### config.mk
export PLATFORM = asap7
export DESIGN_NAME = sb_reg_txn_ctrl
export DESIGN_NICKNAME = d
export VERILOG_FILES = /design/src/rtl/sb_txn_pkg.sv /design/src/rtl/sb_txn_timer.sv /design/src/rtl/sb_reg_txn_ctrl.sv
export SDC_FILE = /design/constraint.sdc
export NUM_CORES = 1
export LEC_CHECK = 0
export BUFFER_PORTS_ARGS = -buffer_cell BUFx4_ASAP7_75t_R
export CAP_MARGIN = 5
export CORE_UTILIZATION = 44
export CORNER = BC
export CTS_CLUSTER_DIAMETER = 50
export CTS_CLUSTER_SIZE = 14
export DETAILED_ROUTE_END_ITERATION = 6
export GPL_ROUTABILITY_DRIVEN = 0
export PLACE_DENSITY = 0.73
export SYNTH_ARGS = -nofsm -noshare
export SYNTH_HDL_FRONTEND = slang
export SYNTH_SLANG_ARGS = --single-unit
### constraint.sdc
# times in ps, capacitances in fF
create_clock -name clk -period 260 [get_ports clk]
set_clock_uncertainty 10 [all_clocks]
set_input_delay 52 -clock clk [delete_from_list [all_inputs] [get_ports clk]]
set_output_delay 52 -clock clk [all_outputs]
set_load 10 [all_outputs]
### src/rtl/sb_txn_pkg.sv
// Shared types and codes for the sideband register transaction controller.
package sb_txn_pkg;

    typedef enum logic [1:0] {
        IDLE     = 2'd0,
        SEND     = 2'd1,
        WAIT_RSP = 2'd2,
        FIN      = 2'd3
    } state_e;

    localparam logic [1:0] ST_OK  = 2'b00;
    localparam logic [1:0] ST_ERR = 2'b01;
    localparam logic [1:0] ST_TMO = 2'b10;

    localparam logic CMD_RD = 1'b0;
    localparam logic CMD_WR = 1'b1;

    // Counter width able to hold 0..n-1, never below one bit.
    function automatic int cnt_w(input int n);
        return (n > 1) ? $clog2(n) : 1;
    endfunction

endpackage

### src/rtl/sb_txn_timer.sv
// Response timeout counter: cleared on request acceptance, counts while
// enabled and saturates at LIMIT-1, where it flags expiry.
module sb_txn_timer
    import sb_txn_pkg::*;
#(
    parameter int LIMIT = 1000
) (
    input  logic clk,
    input  logic reset_n,
    input  logic clr,
    input  logic en,
    output logic expired
);

    localparam int              CW   = cnt_w(LIMIT);
    localparam logic [CW-1:0]   LAST = CW'(LIMIT - 1);

    logic [CW-1:0] cnt_q;

    // Count up while enabled; hold at LAST so the counter never wraps.
    always_ff @(posedge clk or negedge reset_n) begin
        if (!reset_n)                  cnt_q <= '0;
        else if (clr)                  cnt_q <= '0;
        else if (en && cnt_q != LAST)  cnt_q <= cnt_q + 1'b1;
    end

    assign expired = (cnt_q == LAST);

endmodule

### src/rtl/sb_reg_txn_ctrl.sv
// Sideband register transaction controller: one read/write in flight,
// retry on error or timeout, single-cycle done with status and read data.
module sb_reg_txn_ctrl
    import sb_txn_pkg::*;
#(
    parameter int ADDR_W      = 8,
    parameter int DATA_W      = 32,
    parameter int TIMEOUT_CYC = 1000,
    parameter int MAX_RETRY   = 3
) (
    input  logic              clk,
    input  logic              reset_n,
    input  logic              s_read_pul,
    input  logic              s_write_pul,
    input  logic              trans_error_pul,
    input  logic              t_valid_pul,
    input  logic [ADDR_W-1:0] addr,
    input  logic [DATA_W-1:0] wdata,
    input  logic [DATA_W-1:0] rx_data,
    input  logic              tx_ack,
    output logic              tx_req,
    output logic              tx_cmd,
    output logic [ADDR_W-1:0] tx_addr,
    output logic [DATA_W-1:0] tx_data,
    output logic [DATA_W-1:0] rdata,
    output logic              done,
    output logic [1:0]        status,
    output logic              busy
);

    localparam int            RW   = cnt_w(MAX_RETRY + 1);
    localparam logic [RW-1:0] RMAX = RW'(MAX_RETRY);

    state_e            state_q, state_d;
    logic              cmd_q, cmd_d;
    logic [ADDR_W-1:0] addr_q, addr_d;
    logic [DATA_W-1:0] wdata_q, wdata_d;
    logic [DATA_W-1:0] rdata_q, rdata_d;
    logic [1:0]        status_q, status_d;
    logic [RW-1:0]     retry_q, retry_d;
    logic              tmo_exp;

    // Timer restarts when the transmitter takes the request, so every
    // attempt gets a full TIMEOUT_CYC window in WAIT_RSP.
    sb_txn_timer #(.LIMIT(TIMEOUT_CYC)) u_timer (
        .clk     (clk),
        .reset_n (reset_n),
        .clr     (state_q == SEND && tx_ack),
        .en      (state_q == WAIT_RSP),
        .expired (tmo_exp)
    );

    // State and latched transaction fields.
    always_ff @(posedge clk or negedge reset_n) begin
        if (!reset_n) begin
            state_q  <= IDLE;
            cmd_q    <= CMD_RD;
            addr_q   <= '0;
            wdata_q  <= '0;
            rdata_q  <= '0;
            status_q <= ST_OK;
            retry_q  <= '0;
        end else begin
            state_q  <= state_d;
            cmd_q    <= cmd_d;
            addr_q   <= addr_d;
            wdata_q  <= wdata_d;
            rdata_q  <= rdata_d;
            status_q <= status_d;
            retry_q  <= retry_d;
        end
    end

    // Next state: commands only accepted in IDLE, responses only in WAIT_RSP;
    // an error pulse outranks both a valid pulse and a timeout.
    always_comb begin
        state_d  = state_q;
        cmd_d    = cmd_q;
        addr_d   = addr_q;
        wdata_d  = wdata_q;
        rdata_d  = rdata_q;
        status_d = status_q;
        retry_d  = retry_q;
        case (state_q)
            IDLE: begin
                if (s_write_pul) begin
                    cmd_d   = CMD_WR;
                    addr_d  = addr;
                    wdata_d = wdata;
                    retry_d = '0;
                    state_d = SEND;
                end else if (s_read_pul) begin
                    cmd_d   = CMD_RD;
                    addr_d  = addr;
                    retry_d = '0;
                    state_d = SEND;
                end
            end
            SEND: begin
                if (tx_ack) state_d = WAIT_RSP;
            end
            WAIT_RSP: begin
                if (trans_error_pul || tmo_exp) begin
                    if (retry_q < RMAX) begin
                        retry_d = retry_q + 1'b1;
                        state_d = SEND;
                    end else begin
                        status_d = trans_error_pul ? ST_ERR : ST_TMO;
                        state_d  = FIN;
                    end
                end else if (t_valid_pul) begin
                    status_d = ST_OK;
                    if (cmd_q == CMD_RD) rdata_d = rx_data;
                    state_d = FIN;
                end
            end
            FIN:     state_d = IDLE;
            default: state_d = IDLE;
        endcase
    end

    // Outputs decode straight from state so reset clears them asynchronously.
    always_comb begin
        tx_req = (state_q == SEND);
        done   = (state_q == FIN);
        busy   = (state_q != IDLE);
    end

    assign tx_cmd  = cmd_q;
    assign tx_addr = addr_q;
    assign tx_data = wdata_q;
    assign rdata   = rdata_q;
    assign status  = status_q;

endmodule

==> results.cfg, run 1 <==
[global_routing]
grt_pass1_wl_um = 1990
use_m4 = 0.0300
use_m3 = 0.159
grt_overflow = 0
busiest_layer = M2
grt_pass1_vias = 4150
m2_usage = 0.193
grt_util_all_layers = 0.0855
grt_max_degree = 90

[final_layout]
area_growth_pct = 39.0
final_nets = 725
layout-drive-gt1-share = 0.353
antennaDiodeCount = 0
fillerInstances = 713
fin_cells = 735

[detailed_routing]
dr_total_vias = 4428
post_drt_wl_per_cell_um = 1.70
drc = 0
wirelength_um = 1250
first_pass_iters = 4
ant_nets = 0
via_per_inst = 6.02
drt_iter0_markers = 112

[floorplanning]
ios = 157
rows = 42
die_h_um = 13.5
core_um2 = 130
initial_core_util = 0.448
dieWidth_um = 13.5
die-area_um2 = 183

[place]
dp_slack_ps = 11.1
place_inst = 719
port_buffers = 156
hpwl_um = 943

[yosys]
synth_top_flop_cell = DFFASRHQNx1
yosysTopAreaCellShare = 0.577
synth_area_per_cell_um2 = 0.144
synth_comb_area_leader = simple AND/OR/NAND/NOR gates
synth-compound-area-share = 0.157
synth_common_cells = DFFASRHQNx1, INVx1, AO21x1, AND3x1, AND2x2
synth_most_common_cell = DFFASRHQNx1
yosys_warnings = 1
synth_area_um2 = 58.5
synth-xor-area-share = 0.00274
ys_top_cells_by_area = DFFASRHQNx1, AO21x1, INVx1
ys_seq_area_frac = 0.577
ys_ff_latch = 89
async_flop_share = 1.00
yosys.area_share.simple = 0.170
synth_fa_ha_area_frac = 0
post_synth_num_cell_types = 25
synth_cells = 405
synth_area_leader_cell = DFFASRHQNx1

[clock_tree]
postCtsSetupBuffers = 0
cts_buffer_depth = 2
clockRootBuffer = BUFx4
clkSinkCount = 89
cts_buffers = 9
clkTransAtPathRegs_ps = 19
cts_tree = done
holdBufCountCts = 0
clock_latency_ps = 48
cts_resized = 0
htreeDepth = 3

[worst_setup_path]
crit_chain = OR3x1 > OR5x1 > OA21x2 > BUFx3 > NAND2x1 > OA211x2
cp_max_fo = 33
path_depth = 6
cp.arrival_ps = 277
worstPathRequired_ps = 284
cp-end-kind = flip-flop
crit_start = u_timer.cnt_q[6]
worst-setup-path-type = flip-flop to flip-flop
slowest_delay_ps = 52
r2r_cells = 6
path_buf_inv = 1
r2r_start = u_timer.cnt_q[6]
critPathLaunchType = flip-flop
critPathSlowestCell = DFFASRHQNx1
crit_family = simple AND/OR/NAND/NOR gates

[timing]
min_period_ps = 253
finalSetupViolations = 0
fmax_mhz = 3950
finalSetupTns_ps = 0
hold_viol_final = 0
setup_slack_ps = 7.09
rsz0062_at_grt = false
slew_viol_final = 0
tightest_slew_ps = 177
min_period_over_period = 0.973
slew-limit-headroom = 0.448
hold_ws_ps = 8.00

[power_and_ir_drop]
p_per_area_nw_per_um2 = 36300
p_total_mw = 2.95
p_leak_nw = 38.2
vdd_drop_max_uv = 11500

[min_path]
hold_path.class = input port to flip-flop
min_path_cells = 2
holdCritStartpoint = tx_ack

[status]
status = complete, no violations

[job]
maxCapViolCount = 0
-- metal layers --
layer | wire, um | vias to the layer above
M7 | 0 | -
M5 | 95 | 0
M1 | - | 1674
M2 | 432 | 2287
M4 | 142 | 109
M6 | 0 | 0
M3 | 581 | 358
-- report_power, final --
group          total, mW  leakage [nW]  switching, mW  internal [mW]
sequential         0.864          9.85         0.0964          0.767
clock              0.324          1.41          0.173          0.151
combinational       1.76          26.9           1.13          0.626
-- cells in the final DEF, fill, tap and decap left out, types with 2 or more instances in the layout --
cell         Yosys  routed
BUFx4            0     165
AND2x2          35      35
AND3x1          40      40
OA211x2          6       6
INVx1           86      86
DFFASRHQNx1     89      89
NAND2x1          8       8
BUFx8            0       2
INVx3            0       4
BUFx3            3       5
OR4x1            2       2
NOR2x1          12      12
OR3x1            7       7
OR2x2            2       2
OA21x2           7       7
OR5x1            3       3
TIEHIx1          1      89
OAI21x1          5       5
AO21x1          76      76
-- logic make-up after synthesis --
group / Yosys count
buffers and inverters: 105
AOI/OAI and AO/OA: 98
and+or+nand+nor: 111
DFF: 89
other: 1
xor gates and xnor gates: 1
-- area by class of cell --
| cell class | count | area (um^2) | area share |
|---|---|---|---|
| multi-input combinational | 210 | 19.3 | 0.237 |
| clock buffer | 12 | 1.50 | 0.0185 |
| clock inverter | 4 | 0.292 | 0.00359 |
| sequential | 89 | 33.7 | 0.415 |
| timing repair buffer | 161 | 16.4 | 0.201 |
| tap | 84 | 2.45 | 0.0301 |
| tie | 89 | 3.89 | 0.0479 |
| inverter | 86 | 3.76 | 0.0463 |
-- through the flow --
step           utilization  instance area, um^2
3_5_place_dp         0.609                 79.5
6_report             0.623                 81.3
4_1_cts              0.623                 81.3
3_3_place_gp         0.609                 79.5
2_1_floorplan            -                 62.3
5_1_grt              0.623                 81.3
-- sequential cells by signal, summed over array words and instances (netlist names) --
name	count
retry_q	2
state_q	2
rdata	32
status	2
u_timer.cnt_q	10
tx_cmd	1
tx_data	32
tx_addr	8
-- worst paths after layout --
| check | slack, ps | endpoint |
|---|---|---|
| max in group asynchronous | 176 | rdata[13] |
| min | 8 | u_timer.cnt_q[1] |
| min reg2reg | 29 | status[1] |
| min in group asynchronous | 15 | tx_data[22] |
| max reg2reg | 7 | u_timer.cnt_q[0] |
| max | 7 | u_timer.cnt_q[0] |
(Power assumes the default switching activity.)
==> run 2: changes to the inputs <==
Settings changed: CTS_CLUSTER_SIZE 14 to default, SETUP_SLACK_MARGIN from default to 50.0.
==> run 2 against run 1 <==
Wire length increased by 8.5%. Cell count increased by 2.9%. Non-clock buffer count rose by 19. Critical path depth is the same. Cell area increased by 3.9%. Clock-buffer cell count rose by 1. Global-route usage increased by 0.66 points. Clock power fell by 6.2%. Fmax up 19%. Setup slack improved by 40 ps. Worst hold slack better by 0.63 ps.
==> results.cfg, run 2 (synthesized netlist as in run 1, its figures left out) <==
[status]
status = complete, no violations

[worst_setup_path]
crit_chain = OR3x1 > OR5x1 > OA21x2 > BUFx6f > NAND2x2 > AO21x1
worst-setup-path-type = flip-flop to flip-flop
cp-end-kind = flip-flop
critPathLaunchType = flip-flop
crit_start = u_timer.cnt_q[7]
worstPathRequired_ps = 284
cp.arrival_ps = 237
path_buf_inv = 1
r2r_start = u_timer.cnt_q[7]
slowest_delay_ps = 47
critPathSlowestCell = DFFASRHQNx1
crit_family = simple AND/OR/NAND/NOR gates
cp_max_fo = 8

[detailed_routing]
drc = 0
wirelength_um = 1360
dr_total_vias = 4577
first_pass_iters = 4
ant_nets = 0
via_per_inst = 6.05
post_drt_wl_per_cell_um = 1.79
drt_iter0_markers = 93

[floorplanning]
ios = 157
rows = 42
die_h_um = 13.5
core_um2 = 130
dieWidth_um = 13.5
initial_core_util = 0.448
die-area_um2 = 183

[power_and_ir_drop]
netSwitchingFraction = 0.470
p_sw_mw = 1.43
p_total_mw = 3.05
power_frac_clock = 0.100
p_per_area_nw_per_um2 = 36100
internal_power_mw = 1.62
combPwrFrac = 0.619
seqPwrFrac = 0.281
p_leak_nw = 42.4
vdd_drop_max_uv = 11500

[global_routing]
grt_max_degree = 90
grt_util_all_layers = 0.0921
grt_pass1_vias = 4489
grt_pass1_wl_um = 2110
grt_overflow = 0

[timing]
hold_ws_ps = 8.63
tightest_slew_ps = 194
hold_viol_final = 0
slew_viol_final = 0
fmax_mhz = 4700
finalSetupViolations = 0
slew-limit-headroom = 0.393
min_period_over_period = 0.818
finalSetupTns_ps = 0
min_period_ps = 213
rsz0062_at_grt = true
setup_slack_ps = 47.3

[clock_tree]
clkTransAtPathRegs_ps = 19
clock_latency_ps = 47
cts_buffers = 9
clockRootBuffer = BUFx4
cts_buffer_depth = 2
cts_tree = done
clkSinkCount = 89
htreeDepth = 3

[place]
place_inst = 720
dp_slack_ps = 30.9
hpwl_um = 958
place_area_um2 = 79.6
port_buffers = 156

[job]
maxCapViolCount = 0

[final_layout]
fin_cells = 756
layout-drive-gt1-share = 0.376
finish.utilization = 0.647
fillerInstances = 729
final_common_cell = BUFx4
final_nets = 747
multi_input_area_um2 = 19.9
antennaDiodeCount = 0
mostFrequentLayoutCells = BUFx4, DFFASRHQNx1, TIEHIx1
area_growth_pct = 44.4
fin_area_um2 = 84.4
regArea_um2 = 33.7

[min_path]
hold_path.class = input port to flip-flop
holdCritStartpoint = tx_ack
==> run 2: cell count changes in the layout (fill, tap and decap cells not counted), moves of 2 or more <==
cell     change
AND2x2       -2
AND2x4       +2
BUFx12f      +5
BUFx2        +2
BUFx3       +12
BUFx4        -2
BUFx6f       +4
INVx3        -2
NAND2x2      +3
==> run 2: power groups by stage <==
stage                     Sequential [mW]  Combinational, mW  Clock (mW)
after floorplan                     0.859               1.30           0
after global placement              0.877               1.76           0
after detailed placement            0.880               1.77           0
after CTS                           0.858               1.86       0.310
after global routing                0.868               1.94       0.325
final                               0.857               1.89       0.304
==> run 2: worst paths after layout <==
kind	to	slack (ps)	cells after the start
worst max-delay path	rdata[13]	47	6
min in group asynchronous	tx_data[16]	11	1
max in group asynchronous	rdata[11]	173	1
worst min register to register	status[1]	31	1
worst min-delay path	u_timer.cnt_q[1]	9	2
worst max register to register	rdata[13]	47	6
==> run 2: area by class of cell <==
cell class,instances,share of cell area
Timing Repair Buffer,180,0.226
Clock inverter,2,0.00173
Inverter,86,0.0446
Sequential cell,89,0.400
Tap cell,84,0.0290
Tie cell,89,0.0461
Clock buffer,13,0.0174
Multi-Input combinational cell,213,0.235
==> run 2: routing by layer <==
metal | track usage | share of wire | vias to the layer above | routed length [um]
M2 | 0.193 | 0.33 | 2410 | 450
M3 | 0.182 | 0.48 | 324 | 657
M1 | - | - | 1720 | -
M5 | 0.0547 | 0.086 | 0 | 117
M4 | 0.0258 | 0.097 | 123 | 132
M6 | 0 | 0 | 0 | 0
M7 | 0 | 0 | - | 0
==> run 2: repair_timing <==
| action | 4_1_cts | 5_1_grt |
|---|---|---|
| resized for setup | 18 | 10 |
| gates cloned | 6 | 1 |
| setup buffers | 11 | 3 |
| pin swaps | 8 | 33 |
| endpoints found under the setup margin | 42 | 36 |
| hold buffers | 0 | 0 |
